## src/rtl/ttl_bcd_scan_latch_pkg.sv

```systemverilog
// Shared constants for the BCD scan latch: 7-segment patterns {g,f,e,d,c,b,a}
// and the BCD code driven for a suppressed leading zero.
package ttl_bcd_scan_latch_pkg;

  localparam logic [6:0] SEG_0     = 7'h3F;
  localparam logic [6:0] SEG_1     = 7'h06;
  localparam logic [6:0] SEG_2     = 7'h5B;
  localparam logic [6:0] SEG_3     = 7'h4F;
  localparam logic [6:0] SEG_4     = 7'h66;
  localparam logic [6:0] SEG_5     = 7'h6D;
  localparam logic [6:0] SEG_6     = 7'h7D;
  localparam logic [6:0] SEG_7     = 7'h07;
  localparam logic [6:0] SEG_8     = 7'h7F;
  localparam logic [6:0] SEG_9     = 7'h6F;
  localparam logic [6:0] SEG_E     = 7'h79;
  localparam logic [6:0] SEG_BLANK = 7'h00;

  localparam logic [3:0] BCD_SUPPRESSED = 4'b1111;

endpackage

```

## src/rtl/ttl_bcd_scan_latch_if.sv

```systemverilog
// Bus between the counter/display world and the scan latch: capture controls,
// packed digits in, multiplexed BCD/segment/select out.
interface ttl_bcd_scan_latch_if #(
  parameter int DIGITS = 4,
  parameter int WIDTH  = 4
);

  logic                      Strobe;
  logic [DIGITS*WIDTH-1:0]   D;
  logic                      Carry;
  logic                      LZS;
  logic                      Blank_bar;
  logic [WIDTH-1:0]          BCD;
  logic [6:0]                Seg;
  logic [DIGITS-1:0]         Digit_sel;
  logic                      Overflow;

  modport master (
    output Strobe, D, Carry, LZS, Blank_bar,
    input  BCD, Seg, Digit_sel, Overflow
  );

  modport slave (
    input  Strobe, D, Carry, LZS, Blank_bar,
    output BCD, Seg, Digit_sel, Overflow
  );

endinterface

```

## src/rtl/ttl_bcd_scan_latch_seg7.sv

```systemverilog
// Combinational BCD to 7-segment decoder; codes 10..15 show an "E".
module ttl_bcd_to_seg7
  import ttl_bcd_scan_latch_pkg::*;
(
  input  logic [3:0] bcd,
  output logic [6:0] seg
);

  always_comb begin
    seg = SEG_E;
    unique case (bcd)
      4'd0:    seg = SEG_0;
      4'd1:    seg = SEG_1;
      4'd2:    seg = SEG_2;
      4'd3:    seg = SEG_3;
      4'd4:    seg = SEG_4;
      4'd5:    seg = SEG_5;
      4'd6:    seg = SEG_6;
      4'd7:    seg = SEG_7;
      4'd8:    seg = SEG_8;
      4'd9:    seg = SEG_9;
      default: seg = SEG_E;
    endcase
  end

endmodule

```

## src/rtl/ttl_bcd_scan_latch.sv

```systemverilog
// Strobed holding latch for cascaded BCD counters with a multiplexed display
// scanner and optional leading-zero suppression.
module ttl_bcd_scan_latch
  import ttl_bcd_scan_latch_pkg::*;
#(
  parameter int DIGITS     = 4,
  parameter int WIDTH      = 4,
  parameter int SCAN_DIV   = 4,
  parameter int DELAY_RISE = 0,
  parameter int DELAY_FALL = 0
) (
  input  logic                 Clk,
  input  logic                 Reset,
  ttl_bcd_scan_latch_if.slave  bus
);

  localparam int IDX_W = (DIGITS > 1) ? $clog2(DIGITS) : 1;
  localparam int PRE_W = (SCAN_DIV > 1) ? $clog2(SCAN_DIV) : 1;

  // Propagation delays belong to the board-level model; synthesized outputs
  // are zero-delay, so the parameters are accepted but shape no logic.
  if (DELAY_RISE != 0 || DELAY_FALL != 0) begin : g_nonzero_delay
  end

  logic [DIGITS*WIDTH-1:0] latch_p0;
  logic                    ovf_p0;
  logic [PRE_W-1:0]        pre_p0;
  logic [IDX_W-1:0]        idx_p0;

  // Bit k is set when digit k and every digit above it are zero; digit 0 is
  // always shown so a zero reading never goes fully dark.
  function automatic logic [DIGITS-1:0] lead_zero_mask(
    input logic [DIGITS*WIDTH-1:0] v
  );
    logic [DIGITS-1:0] m;
    logic              run;
    m   = '0;
    run = 1'b1;
    for (int k = DIGITS - 1; k >= 1; k--) begin
      run  = run && (v[k*WIDTH +: WIDTH] == '0);
      m[k] = run;
    end
    return m;
  endfunction

  // Stage p0: capture latch and scan counters
  always_ff @(posedge Clk) begin
    if (Reset) begin
      latch_p0 <= '0;
      ovf_p0   <= 1'b0;
      pre_p0   <= '0;
      idx_p0   <= '0;
    end else begin
      if (pre_p0 == PRE_W'(SCAN_DIV - 1)) begin
        pre_p0 <= '0;
        idx_p0 <= (idx_p0 == IDX_W'(DIGITS - 1)) ? '0 : idx_p0 + 1'b1;
      end else begin
        pre_p0 <= pre_p0 + 1'b1;
      end
      if (bus.Strobe) begin
        latch_p0 <= bus.D;
        ovf_p0   <= bus.Carry;
      end
    end
  end

  // Output decode straight from the p0 registers
  logic [WIDTH-1:0]  digit;
  logic [6:0]        seg_raw;
  logic [DIGITS-1:0] zmask;
  logic              suppressed;

  assign digit      = latch_p0[idx_p0*WIDTH +: WIDTH];
  assign zmask      = lead_zero_mask(latch_p0);
  assign suppressed = bus.LZS && zmask[idx_p0];

  ttl_bcd_to_seg7 u_seg7 (
    .bcd (digit),
    .seg (seg_raw)
  );

  assign bus.BCD       = suppressed ? BCD_SUPPRESSED : digit;
  assign bus.Seg       = suppressed ? SEG_BLANK : seg_raw;
  assign bus.Digit_sel = bus.Blank_bar ? (DIGITS'(1) << idx_p0) : '0;
  assign bus.Overflow  = ovf_p0;

endmodule

```

## src/flat_wrapper.sv

```systemverilog
// flat-port wrapper written by rule: the top's interface ports become plain ports
module ttl_bcd_scan_latch_flat import ttl_bcd_scan_latch_pkg::*;
#(
  parameter int DIGITS     = 4,
  parameter int WIDTH      = 4,
  parameter int SCAN_DIV   = 4,
  parameter int DELAY_RISE = 0,
  parameter int DELAY_FALL = 0
)
  (Clk, Reset, bus_Strobe, bus_D, bus_Carry, bus_LZS, bus_Blank_bar, bus_BCD, bus_Seg, bus_Digit_sel, bus_Overflow);
  ttl_bcd_scan_latch_if #(.DIGITS(DIGITS), .WIDTH(WIDTH)) bus_i ();
  input  logic Clk;
  input  logic Reset;
  input wire logic [$bits(bus_i.Strobe)-1:0] bus_Strobe;
  input wire logic [$bits(bus_i.D)-1:0] bus_D;
  input wire logic [$bits(bus_i.Carry)-1:0] bus_Carry;
  input wire logic [$bits(bus_i.LZS)-1:0] bus_LZS;
  input wire logic [$bits(bus_i.Blank_bar)-1:0] bus_Blank_bar;
  output wire logic [$bits(bus_i.BCD)-1:0] bus_BCD;
  output wire logic [$bits(bus_i.Seg)-1:0] bus_Seg;
  output wire logic [$bits(bus_i.Digit_sel)-1:0] bus_Digit_sel;
  output wire logic [$bits(bus_i.Overflow)-1:0] bus_Overflow;
  assign bus_i.Strobe = bus_Strobe;
  assign bus_i.D = bus_D;
  assign bus_i.Carry = bus_Carry;
  assign bus_i.LZS = bus_LZS;
  assign bus_i.Blank_bar = bus_Blank_bar;
  assign bus_BCD = bus_i.BCD;
  assign bus_Seg = bus_i.Seg;
  assign bus_Digit_sel = bus_i.Digit_sel;
  assign bus_Overflow = bus_i.Overflow;
  ttl_bcd_scan_latch #(.DIGITS(DIGITS), .WIDTH(WIDTH), .SCAN_DIV(SCAN_DIV), .DELAY_RISE(DELAY_RISE), .DELAY_FALL(DELAY_FALL)) u_core (.Clk(Clk), .Reset(Reset), .bus(bus_i));
endmodule
```

## config.mk

```make
export PLATFORM = ihp-sg13g2
export DESIGN_NAME = ttl_bcd_scan_latch_flat
export DESIGN_NICKNAME = d
export VERILOG_FILES = /design/src/rtl/ttl_bcd_scan_latch_pkg.sv /design/src/rtl/ttl_bcd_scan_latch_if.sv /design/src/rtl/ttl_bcd_scan_latch_seg7.sv /design/src/rtl/ttl_bcd_scan_latch.sv /design/src/flat_wrapper.sv
export SDC_FILE = /design/constraint.sdc
export NUM_CORES = 1
export LEC_CHECK = 0
export ABC_CLOCK_PERIOD_IN_PS = 1200
export BUFFER_PORTS_ARGS = -buffer_cell sg13g2_buf_4
export CAP_MARGIN = 20
export CORE_AREA = 30 30 134 106
export DETAILED_ROUTE_END_ITERATION = 10
export DIE_AREA = 0 0 164 136
export GPL_ROUTABILITY_DRIVEN = 0
export PLACE_DENSITY = 0.51
export SLEW_MARGIN = 20
export SYNTH_ARGS = -nofsm -noshare
export SYNTH_HDL_FRONTEND = slang
export SYNTH_SLANG_ARGS = --single-unit
```

## constraint.sdc

```tcl
create_clock -name Clk -period 1.2 [get_ports Clk]
set_input_delay 0.12 -clock Clk [delete_from_list [all_inputs] [get_ports Clk]]
set_output_delay 0.12 -clock Clk [all_outputs]
set_load 0.01 [all_outputs]
```

## ihp-sg13g2_excerpts/config.mk

```make
# From ihp-sg13g2/config.mk (excerpt)
# A value set with ?= is a default, which the design's own settings replace.
export DONT_USE_CELLS += \
sg13g2_lgcp_1 \
sg13g2_sighold \
sg13g2_slgcp_1 \
sg13g2_dfrbp_2
export MIN_ROUTING_LAYER    ?= Metal2
export MAX_ROUTING_LAYER    ?= Metal5
```

## ihp-sg13g2_excerpts/tech.lef

```lef
# From ihp-sg13g2/lef/sg13g2_tech.lef (excerpt)
LAYER Metal2
  TYPE ROUTING ;
  DIRECTION VERTICAL ;
  PITCH 0.48 ;
  WIDTH 0.20 ;
END Metal2
LAYER Metal3
  TYPE ROUTING ;
  DIRECTION HORIZONTAL ;
  PITCH 0.42 ;
  WIDTH 0.20 ;
END Metal3
LAYER Metal4
  TYPE ROUTING ;
  DIRECTION VERTICAL ;
  PITCH 0.48 ;
  WIDTH 0.20 ;
END Metal4
LAYER Metal5
  TYPE ROUTING ;
  DIRECTION HORIZONTAL ;
  PITCH 0.42 ;
  WIDTH 0.20 ;
END Metal5
# From ihp-sg13g2/lef/sg13g2_stdcell.lef (excerpt)
SITE CoreSite
  CLASS CORE ;
  SIZE 0.48 BY 3.78 ;
END CoreSite
```

## ihp-sg13g2_excerpts/setRC.tcl

```tcl
# From ihp-sg13g2/setRC.tcl (excerpt)
# Resistance in kohm and capacitance in pF, per um of wire. Final timing uses extracted values instead.
set_layer_rc -layer Metal2 -resistance 2.53519E-03 -capacitance 1.69121E-04
set_layer_rc -layer Metal3 -resistance 1.54329E-03 -capacitance 1.82832E-04
set_layer_rc -layer Metal4 -resistance 6.31424E-04 -capacitance 1.66454E-04
set_layer_rc -layer Metal5 -resistance 6.84051E-04 -capacitance 8.57431E-05
set_wire_rc -signal -resistance 2.07259E-03 -capacitance 1.73072E-04
set_wire_rc -clock -resistance 2.48603E-03 -capacitance 1.44812E-04
```

## ihp-sg13g2_excerpts/cells.lib

```liberty
/* An excerpt, not the whole library; the values are those that the flow read. It holds, for a
   selection of cell families, the type with the most instances after synthesis. Some cells of the
   worst setup path after layout are included. Some of that path's arcs have their delay table, with
   only the index points near the path's slews and loads. Of an arc's conditions, only those that
   set its delay on the path are kept. Other cells, attributes and tables are omitted. */
/* ihp-sg13g2/lib/sg13g2_stdcell_typ_1p20V_25C.lib */
library (sg13g2_stdcell_typ_1p20V_25C) {
  delay_model : table_lookup;
  capacitive_load_unit (1,pf);
  leakage_power_unit : "1pW";
  time_unit : "1ns";
  voltage_unit : "1V";
  input_threshold_pct_fall : 50;
  input_threshold_pct_rise : 50;
  nom_temperature : 25;
  nom_voltage : 1.2;
  output_threshold_pct_fall : 50;
  output_threshold_pct_rise : 50;
  slew_lower_threshold_pct_fall : 20;
  slew_lower_threshold_pct_rise : 20;
  slew_upper_threshold_pct_fall : 80;
  slew_upper_threshold_pct_rise : 80;
  operating_conditions (sg13g2_stdcell_typ_1p20V_25C) {
    process : 1;
    temperature : 25;
    voltage : 1.2;
  }
  lu_table_template (TIMING_DELAY_7x7ds1) {
    variable_1 : input_net_transition;
    variable_2 : total_output_net_capacitance;
  }
  cell (sg13g2_a21oi_1) {
    area : 9.072;
    cell_leakage_power : 114.477;
    pin (Y) {
      direction : "output";
      function : "!((A1*A2)+B1)";
    }
    pin (A1) {
      direction : "input";
      capacitance : 0.00301392;
    }
    pin (A2) {
      direction : "input";
      capacitance : 0.00304949;
    }
    pin (B1) {
      direction : "input";
      capacitance : 0.00287829;
    }
  }
  cell (sg13g2_a221oi_1) {
    area : 14.5152;
    pin (Y) {
      direction : "output";
      function : "!((A1*A2)+(B1*B2)+C1)";
      timing () {
        related_pin : "A1";
        timing_sense : negative_unate;
        timing_type : combinational;
        when : "(A2 * B1 * !B2 * !C1)";
        cell_rise (TIMING_DELAY_7x7ds1) {
          index_1 ("0.0186, 0.0966, 0.174");
          index_2 ("0.001, 0.0234, 0.039");
          values ( \
            "0.10679, 0.30735, 0.444921", \
            "0.135137, 0.3378, 0.475713", \
            "0.154811, 0.360753, 0.498959" \
          );
        }
      }
    }
    pin (A1) {
      direction : "input";
      capacitance : 0.00296655;
    }
    pin (A2) {
      direction : "input";
      capacitance : 0.00300247;
    }
    pin (B1) {
      direction : "input";
      capacitance : 0.00292453;
    }
    pin (B2) {
      direction : "input";
      capacitance : 0.00302059;
    }
    pin (C1) {
      direction : "input";
      capacitance : 0.0028559;
    }
  }
  cell (sg13g2_buf_1) {
    area : 7.2576;
    cell_leakage_power : 110.317;
    pin (X) {
      direction : "output";
      function : "A";
    }
    pin (A) {
      direction : "input";
      capacitance : 0.00226339;
    }
  }
  cell (sg13g2_buf_4) {
    area : 14.5152;
    pin (X) {
      direction : "output";
      function : "A";
      timing () {
        related_pin : "A";
        timing_sense : positive_unate;
        timing_type : combinational;
        cell_rise (TIMING_DELAY_7x7ds1) {
          index_1 ("0.0966, 0.174");
          index_2 ("0.001, 0.0936, 0.156");
          values ( \
            "0.112562, 0.189354, 0.233147", \
            "0.142069, 0.221334, 0.264958" \
          );
        }
      }
    }
    pin (A) {
      direction : "input";
      capacitance : 0.00370215;
    }
  }
  cell (sg13g2_dfrbpq_1) {
    area : 48.9888;
    cell_leakage_power : 510.516;
    pin (Q) {
      direction : "output";
      function : "IQ";
    }
    pin (CLK) {
      direction : "input";
      capacitance : 0.00276968;
    }
    pin (D) {
      direction : "input";
      capacitance : 0.00141962;
    }
    pin (RESET_B) {
      direction : "input";
      capacitance : 0.00508666;
    }
    ff (IQ,IQN) {
      clear : "RESET_B'";
      clocked_on : "CLK";
      next_state : "D";
    }
  }
  cell (sg13g2_dfrbpq_2) {
    area : 50.8032;
    pin (Q) {
      direction : "output";
      function : "IQ";
      timing () {
        related_pin : "CLK";
        timing_sense : non_unate;
        timing_type : rising_edge;
        cell_fall (TIMING_DELAY_7x7ds1) {
          index_1 ("0.0186, 0.0966, 0.174");
          index_2 ("0.001, 0.0468");
          values ( \
            "0.166796, 0.229169", \
            "0.204373, 0.266674", \
            "0.229688, 0.291984" \
          );
        }
      }
    }
    pin (CLK) {
      direction : "input";
      capacitance : 0.00277906;
    }
    pin (D) {
      direction : "input";
      capacitance : 0.00142328;
    }
    pin (RESET_B) {
      direction : "input";
      capacitance : 0.00513072;
    }
    ff (IQ,IQN) {
      clear : "RESET_B'";
      clocked_on : "CLK";
      next_state : "D";
    }
  }
  cell (sg13g2_mux4_1) {
    area : 38.1024;
    pin (X) {
      direction : "output";
      function : "(A0*(!S0*!S1))+(A1*(S0*!S1))+(A2*(!S0*S1))+(A3*(S0*S1))";
      timing () {
        related_pin : "S0";
        timing_sense : negative_unate;
        timing_type : combinational;
        when : "(A2 * !A3 * S1)";
        cell_rise (TIMING_DELAY_7x7ds1) {
          index_1 ("0.0186, 0.0966");
          index_2 ("0.001, 0.0234, 0.039");
          values ( \
            "0.175779, 0.256402, 0.301511", \
            "0.21308, 0.294029, 0.338883" \
          );
        }
      }
    }
    pin (A0) {
      direction : "input";
      capacitance : 0.0027824;
    }
    pin (A1) {
      direction : "input";
      capacitance : 0.00275974;
    }
    pin (A2) {
      direction : "input";
      capacitance : 0.00278105;
    }
    pin (A3) {
      direction : "input";
      capacitance : 0.00284281;
    }
    pin (S0) {
      direction : "input";
      capacitance : 0.00824878;
    }
    pin (S1) {
      direction : "input";
      capacitance : 0.00501805;
    }
  }
  cell (sg13g2_nand2_1) {
    area : 7.2576;
    cell_leakage_power : 81.2456;
    pin (Y) {
      direction : "output";
      function : "!(A*B)";
    }
    pin (A) {
      direction : "input";
      capacitance : 0.00288593;
    }
    pin (B) {
      direction : "input";
      capacitance : 0.00297812;
    }
  }
  cell (sg13g2_nor2_1) {
    area : 7.2576;
    cell_leakage_power : 82.9235;
    pin (Y) {
      direction : "output";
      function : "!(A+B)";
    }
    pin (A) {
      direction : "input";
      capacitance : 0.00304068;
    }
    pin (B) {
      direction : "input";
      capacitance : 0.00291906;
    }
  }
  cell (sg13g2_nor2b_2) {
    area : 12.7008;
    pin (Y) {
      direction : "output";
      function : "!(A+!B_N)";
      timing () {
        related_pin : "B_N";
        timing_sense : positive_unate;
        timing_type : combinational;
        cell_rise (TIMING_DELAY_7x7ds1) {
          index_1 ("0.0186, 0.0966, 0.174");
          index_2 ("0.001, 0.0468, 0.078");
          values ( \
            "0.0785573, 0.213982, 0.30378", \
            "0.116584, 0.252127, 0.34221", \
            "0.14183, 0.278166, 0.368214" \
          );
        }
      }
    }
    pin (A) {
      direction : "input";
      capacitance : 0.00567165;
    }
    pin (B_N) {
      direction : "input";
      capacitance : 0.00268047;
    }
  }
}
```

=== The excerpt's cells in the synthesized netlist ===
{| class="wikitable"
|+ Cells by type
! cell !! number !! total area (um^2)
|-
| nand2_1 || 24 || 174.2
|-
| dfrbpq_1 || 21 || 1028.8
|-
| a21oi_1 || 20 || 181.4
|-
| nor2_1 || 10 || 72.6
|-
| buf_1 || 6 || 43.5
|-
| mux4_1 || 4 || 152.4
|-
| a221oi_1 || 1 || 14.5
|-
| buf_4 || 1 || 14.5
|-
| nor2b_2 || 1 || 12.7
|-
| types not in the excerpt (17) || 48 || 513.4
|-
| all cells || 136 || 2208.0
|}

=== Cell delays on the worst setup path of the routed design ===
Extracted parasitics: loads include the wires, and delays are computed at the effective capacitance, not at the whole load.

* Path type: reg-to-output
* Launch clock arrival: 0.1854 ns

{| class="wikitable"
|+ Arc by arc
! cell !! arc !! transitions !! wire delay to the input (ns) !! input slew (ns) !! fanout !! load capacitance (pF) !! arc delay (ns)
|-
| dfrbpq_2 || CLK to Q || rise to fall || 0.0000 || 0.0438 || 4 || 0.0277 || 0.2150
|-
| mux4_1 || S0 to X || fall to rise || 0.0003 || 0.0549 || 4 || 0.0229 || 0.2717
|-
| nor2b_2 || B_N to Y || rise to rise || 0.0003 || 0.1098 || 3 || 0.0145 || 0.1608
|-
| nor2_1 || B to Y || rise to fall || 0.0003 || 0.0845 || 1 || 0.0039 || 0.0493
|-
| a221oi_1 || A1 to Y || fall to rise || 0.0000 || 0.0316 || 1 || 0.0058 || 0.1545
|-
| buf_4 || A to X || rise to rise || 0.0001 || 0.1390 || 1 || 0.0154 || 0.1408
|}

* Arrival time: 1.1789 ns
* Data required time: 1.0800 ns
* Setup slack: -0.0989 ns

==> flow_metrics.tcl <==
set metrics [dict create \
    status "finished, violations left" \
    violations "setup timing" \
    drt_iter0_drc 50 \
    wl_metal2_um 2697 \
    setup_viol 8 \
    synthMuxAreaShare 0.06902 \
    hold_viol 0 \
    irDropWorstVdd_v 0.01074 \
    synth-seq-cells 21 \
    cts.sinks 21 \
    max_freq_mhz 769.9 \
    remaining_drc_errors 0 \
    syn_area_per_cell_um2 16.24 \
    final_core_util 0.3988 \
    wl_metal4_um 30 \
    hpwl_um 4144 \
    portBuffers 37 \
    slowest_stage "mux4_1" \
    cts_hold_buf 0 \
    rsz0062_at_grt "yes" \
    htree_num_levels 2 \
    initial_core_util 0.2817 \
    period_minus_slack_ns 1.299 \
    clk_pin_slew_ns 0.04 \
    synth_comb_area_leader "simple AND/OR/NAND/NOR gates" \
    diodes 0 \
    syn_inst 136 \
    total_power_mw 1.602 \
    grt_max_degree 9 \
    cts_root_buf "buf_4" \
    grt_pass1_wl_um 7862 \
    required_ns 1.08 \
    vias_per_cell 5.171 \
    synth_warnings 1 \
    cts_buffers 5 \
    ant_nets 0 \
    area_growth_pct 41.58 \
    grtUsageTotal 0.03176 \
    clock_latency_ns 0.19 \
    synth_compound_area_frac 0.1191 \
    finalWorstSetupSlack_ns -0.09887 \
    path_cells "mux4_1, nor2b_2, nor2_1, a221oi_1, buf_4" \
    p_leak_nw 307.9 \
    cp-end-kind "primary output" \
    die_h_um 136 \
    synth_xor_area_frac 0.03287 \
    fin_nets 237 \
    whs_ns 0.08294 \
    crit_type "flip-flop to primary output" \
    maxCapViolCount 0 \
    grt_pass1_vias 1229 \
    final_max_slew_viol_count 0 \
    crit_arrival_ns 1.18 \
    synth-simple-area-share 0.2580 \
    drt-total-wl_um 5133 \
    vias 1117 \
    wl_per_cell_um 23.76 \
    metal3WireLength_um 2405 \
    cts_tree "built" \
    dr.max_layer_used "Metal4" \
    cts_max_path_buffers 2 \
    slowest_delay_ns 0.27 \
    dr.pass1.iters 4 \
    clock_skew_ns 0.001947 \
    antenna_found_initial 0 \
    ios 38 \
    synth.top_cell.area_share 0.4659 \
    tap_cells 0 \
    power_density_nw_per_um2 512.3 \
    worst_pin_slew_ns 0.1518 \
    final_common_cell "buf_4" \
    die_area_um2 22300 \
    synth_area_leader_cell "dfrbpq_1" \
    seq_area_frac_synth 0.4659 \
    fanout_violations 0 \
    std_cell_rows 20 \
    min_path_type "input port to flip-flop" \
    crit_fanout 4 \
    core-area_um2 7838 \
    grt_overflow 0 \
    synth.area.top_cells "dfrbpq_1 47%, a21oi_1 8.2%, nand2b_1 8.2%" \
    synth_cell_types 26 \
    post-route-period-util 1.082 \
    start_kind "flip-flop" \
    final_cell_mix "40 x buf_4, 23 x nand2_1, 21 x tiehi, 20 x nand2b_1, 20 x a21oi_1" \
    syn_area_um2 2208 \
    max_slew_margin 0.9395 \
    die_x_um 164 \
    drive_gt1_frac 0.2870 \
]
[worst max-delay path: cells and delay by family, from the launching register on]
family / cells / cell delay [ns]
AOI/OAI and AO/OA: 1 / 0.15
buffers and inverters: 1 / 0.14
DFF: 1 / 0.22
muxes: 1 / 0.27
and+or+nand+nor: 2 / 0.21
[cells by family (layout without fill, tap and decap cells)]
logic type      Yosys count  count (layout)
other cells               1              21
compound gates           27              27
buf+inv                  10              70
mux                       4               4
xor+xnor                  5               5
flops                    21              21
simple gates             68              68
[routing by layer]
layer   vias up  GRT usage
Metal3        6    0.05277
Metal4        0          0
Metal1      613          -
Metal2      498    0.07708
Metal5        -          0
[synthesized netlist by cell type (all sizes together)]
master / instances
and2: 1
nand2: 24
nor2: 10
a221oi: 1
a22oi: 2
nand3: 3
nand2b: 20
tiehi: 1
and3: 1
dfrbpq: 21
inv: 2
a21oi: 21
nor2b: 3
xor2: 3
nor4: 3
a21o: 1
xnor2: 2
mux4: 4
o21ai: 2
buf: 8
or2: 3
[metrics by stage]
step	TNS, ns	area (um2)	std cells	worst slack, ns
2_1_floorplan	0	2353	156	0.1523
3_3_place_gp	0	2890	199	0.03531
3_5_place_dp	0	2890	199	0.03377
4_1_cts	-0.4810	3092	214	-0.08777
5_1_grt	-1.245	3126	216	-0.1576
6_report	-0.5214	3126	216	-0.09887
[power breakdown]
part / internal, mW / total, mW / switching, mW
registers: 0.992 / 1.01 / 0.0220
logic: 0.156 / 0.268 / 0.112
clock network: 0.161 / 0.320 / 0.159
total: 1.31 / 1.60 / 0.293
[final cells by class]
cell class / instances / area, um2
sequential: 21 / 1041
timing repair buffer: 60 / 747.5
clock inverter: 3 / 16.33
tie: 21 / 152.4
inverter: 2 / 12.70
clock buffer: 5 / 72.58
fill: 513 / 4712
multi-input combinational: 104 / 1083
[registers in the layout, indices dropped and copies added, names as in the netlist]
register,cells
u_core.idx_p0,2
u_core.bus.Overflow,1
u_core.latch_p0,16
u_core.pre_p0,2
[worst paths after layout]
kind	start	endpoint	slack, ns	cells after the start
setup / recovery	u_core.idx_p0[1]$_SDFFE_PP0P_	bus_Seg[3]	-0.1	5
hold / removal	Reset	u_core.latch_p0[12]$_SDFFE_PP0P_	0.08	2
setup reg to reg	u_core.idx_p0[0]$_SDFFE_PP0P_	u_core.idx_p0[1]$_SDFFE_PP0P_	0.41	4
hold reg to reg	u_core.pre_p0[0]$_SDFF_PP0_	u_core.pre_p0[0]$_SDFF_PP0_	0.30	1
[timing repair]
item,in CTS,in global routing
pin swaps,9,7
gates resized for setup,12,7
cloned,0,0
setup endpoints to repair,11,11
setup buffers,7,2
Note: power is estimated with default switching activity, not from simulation.
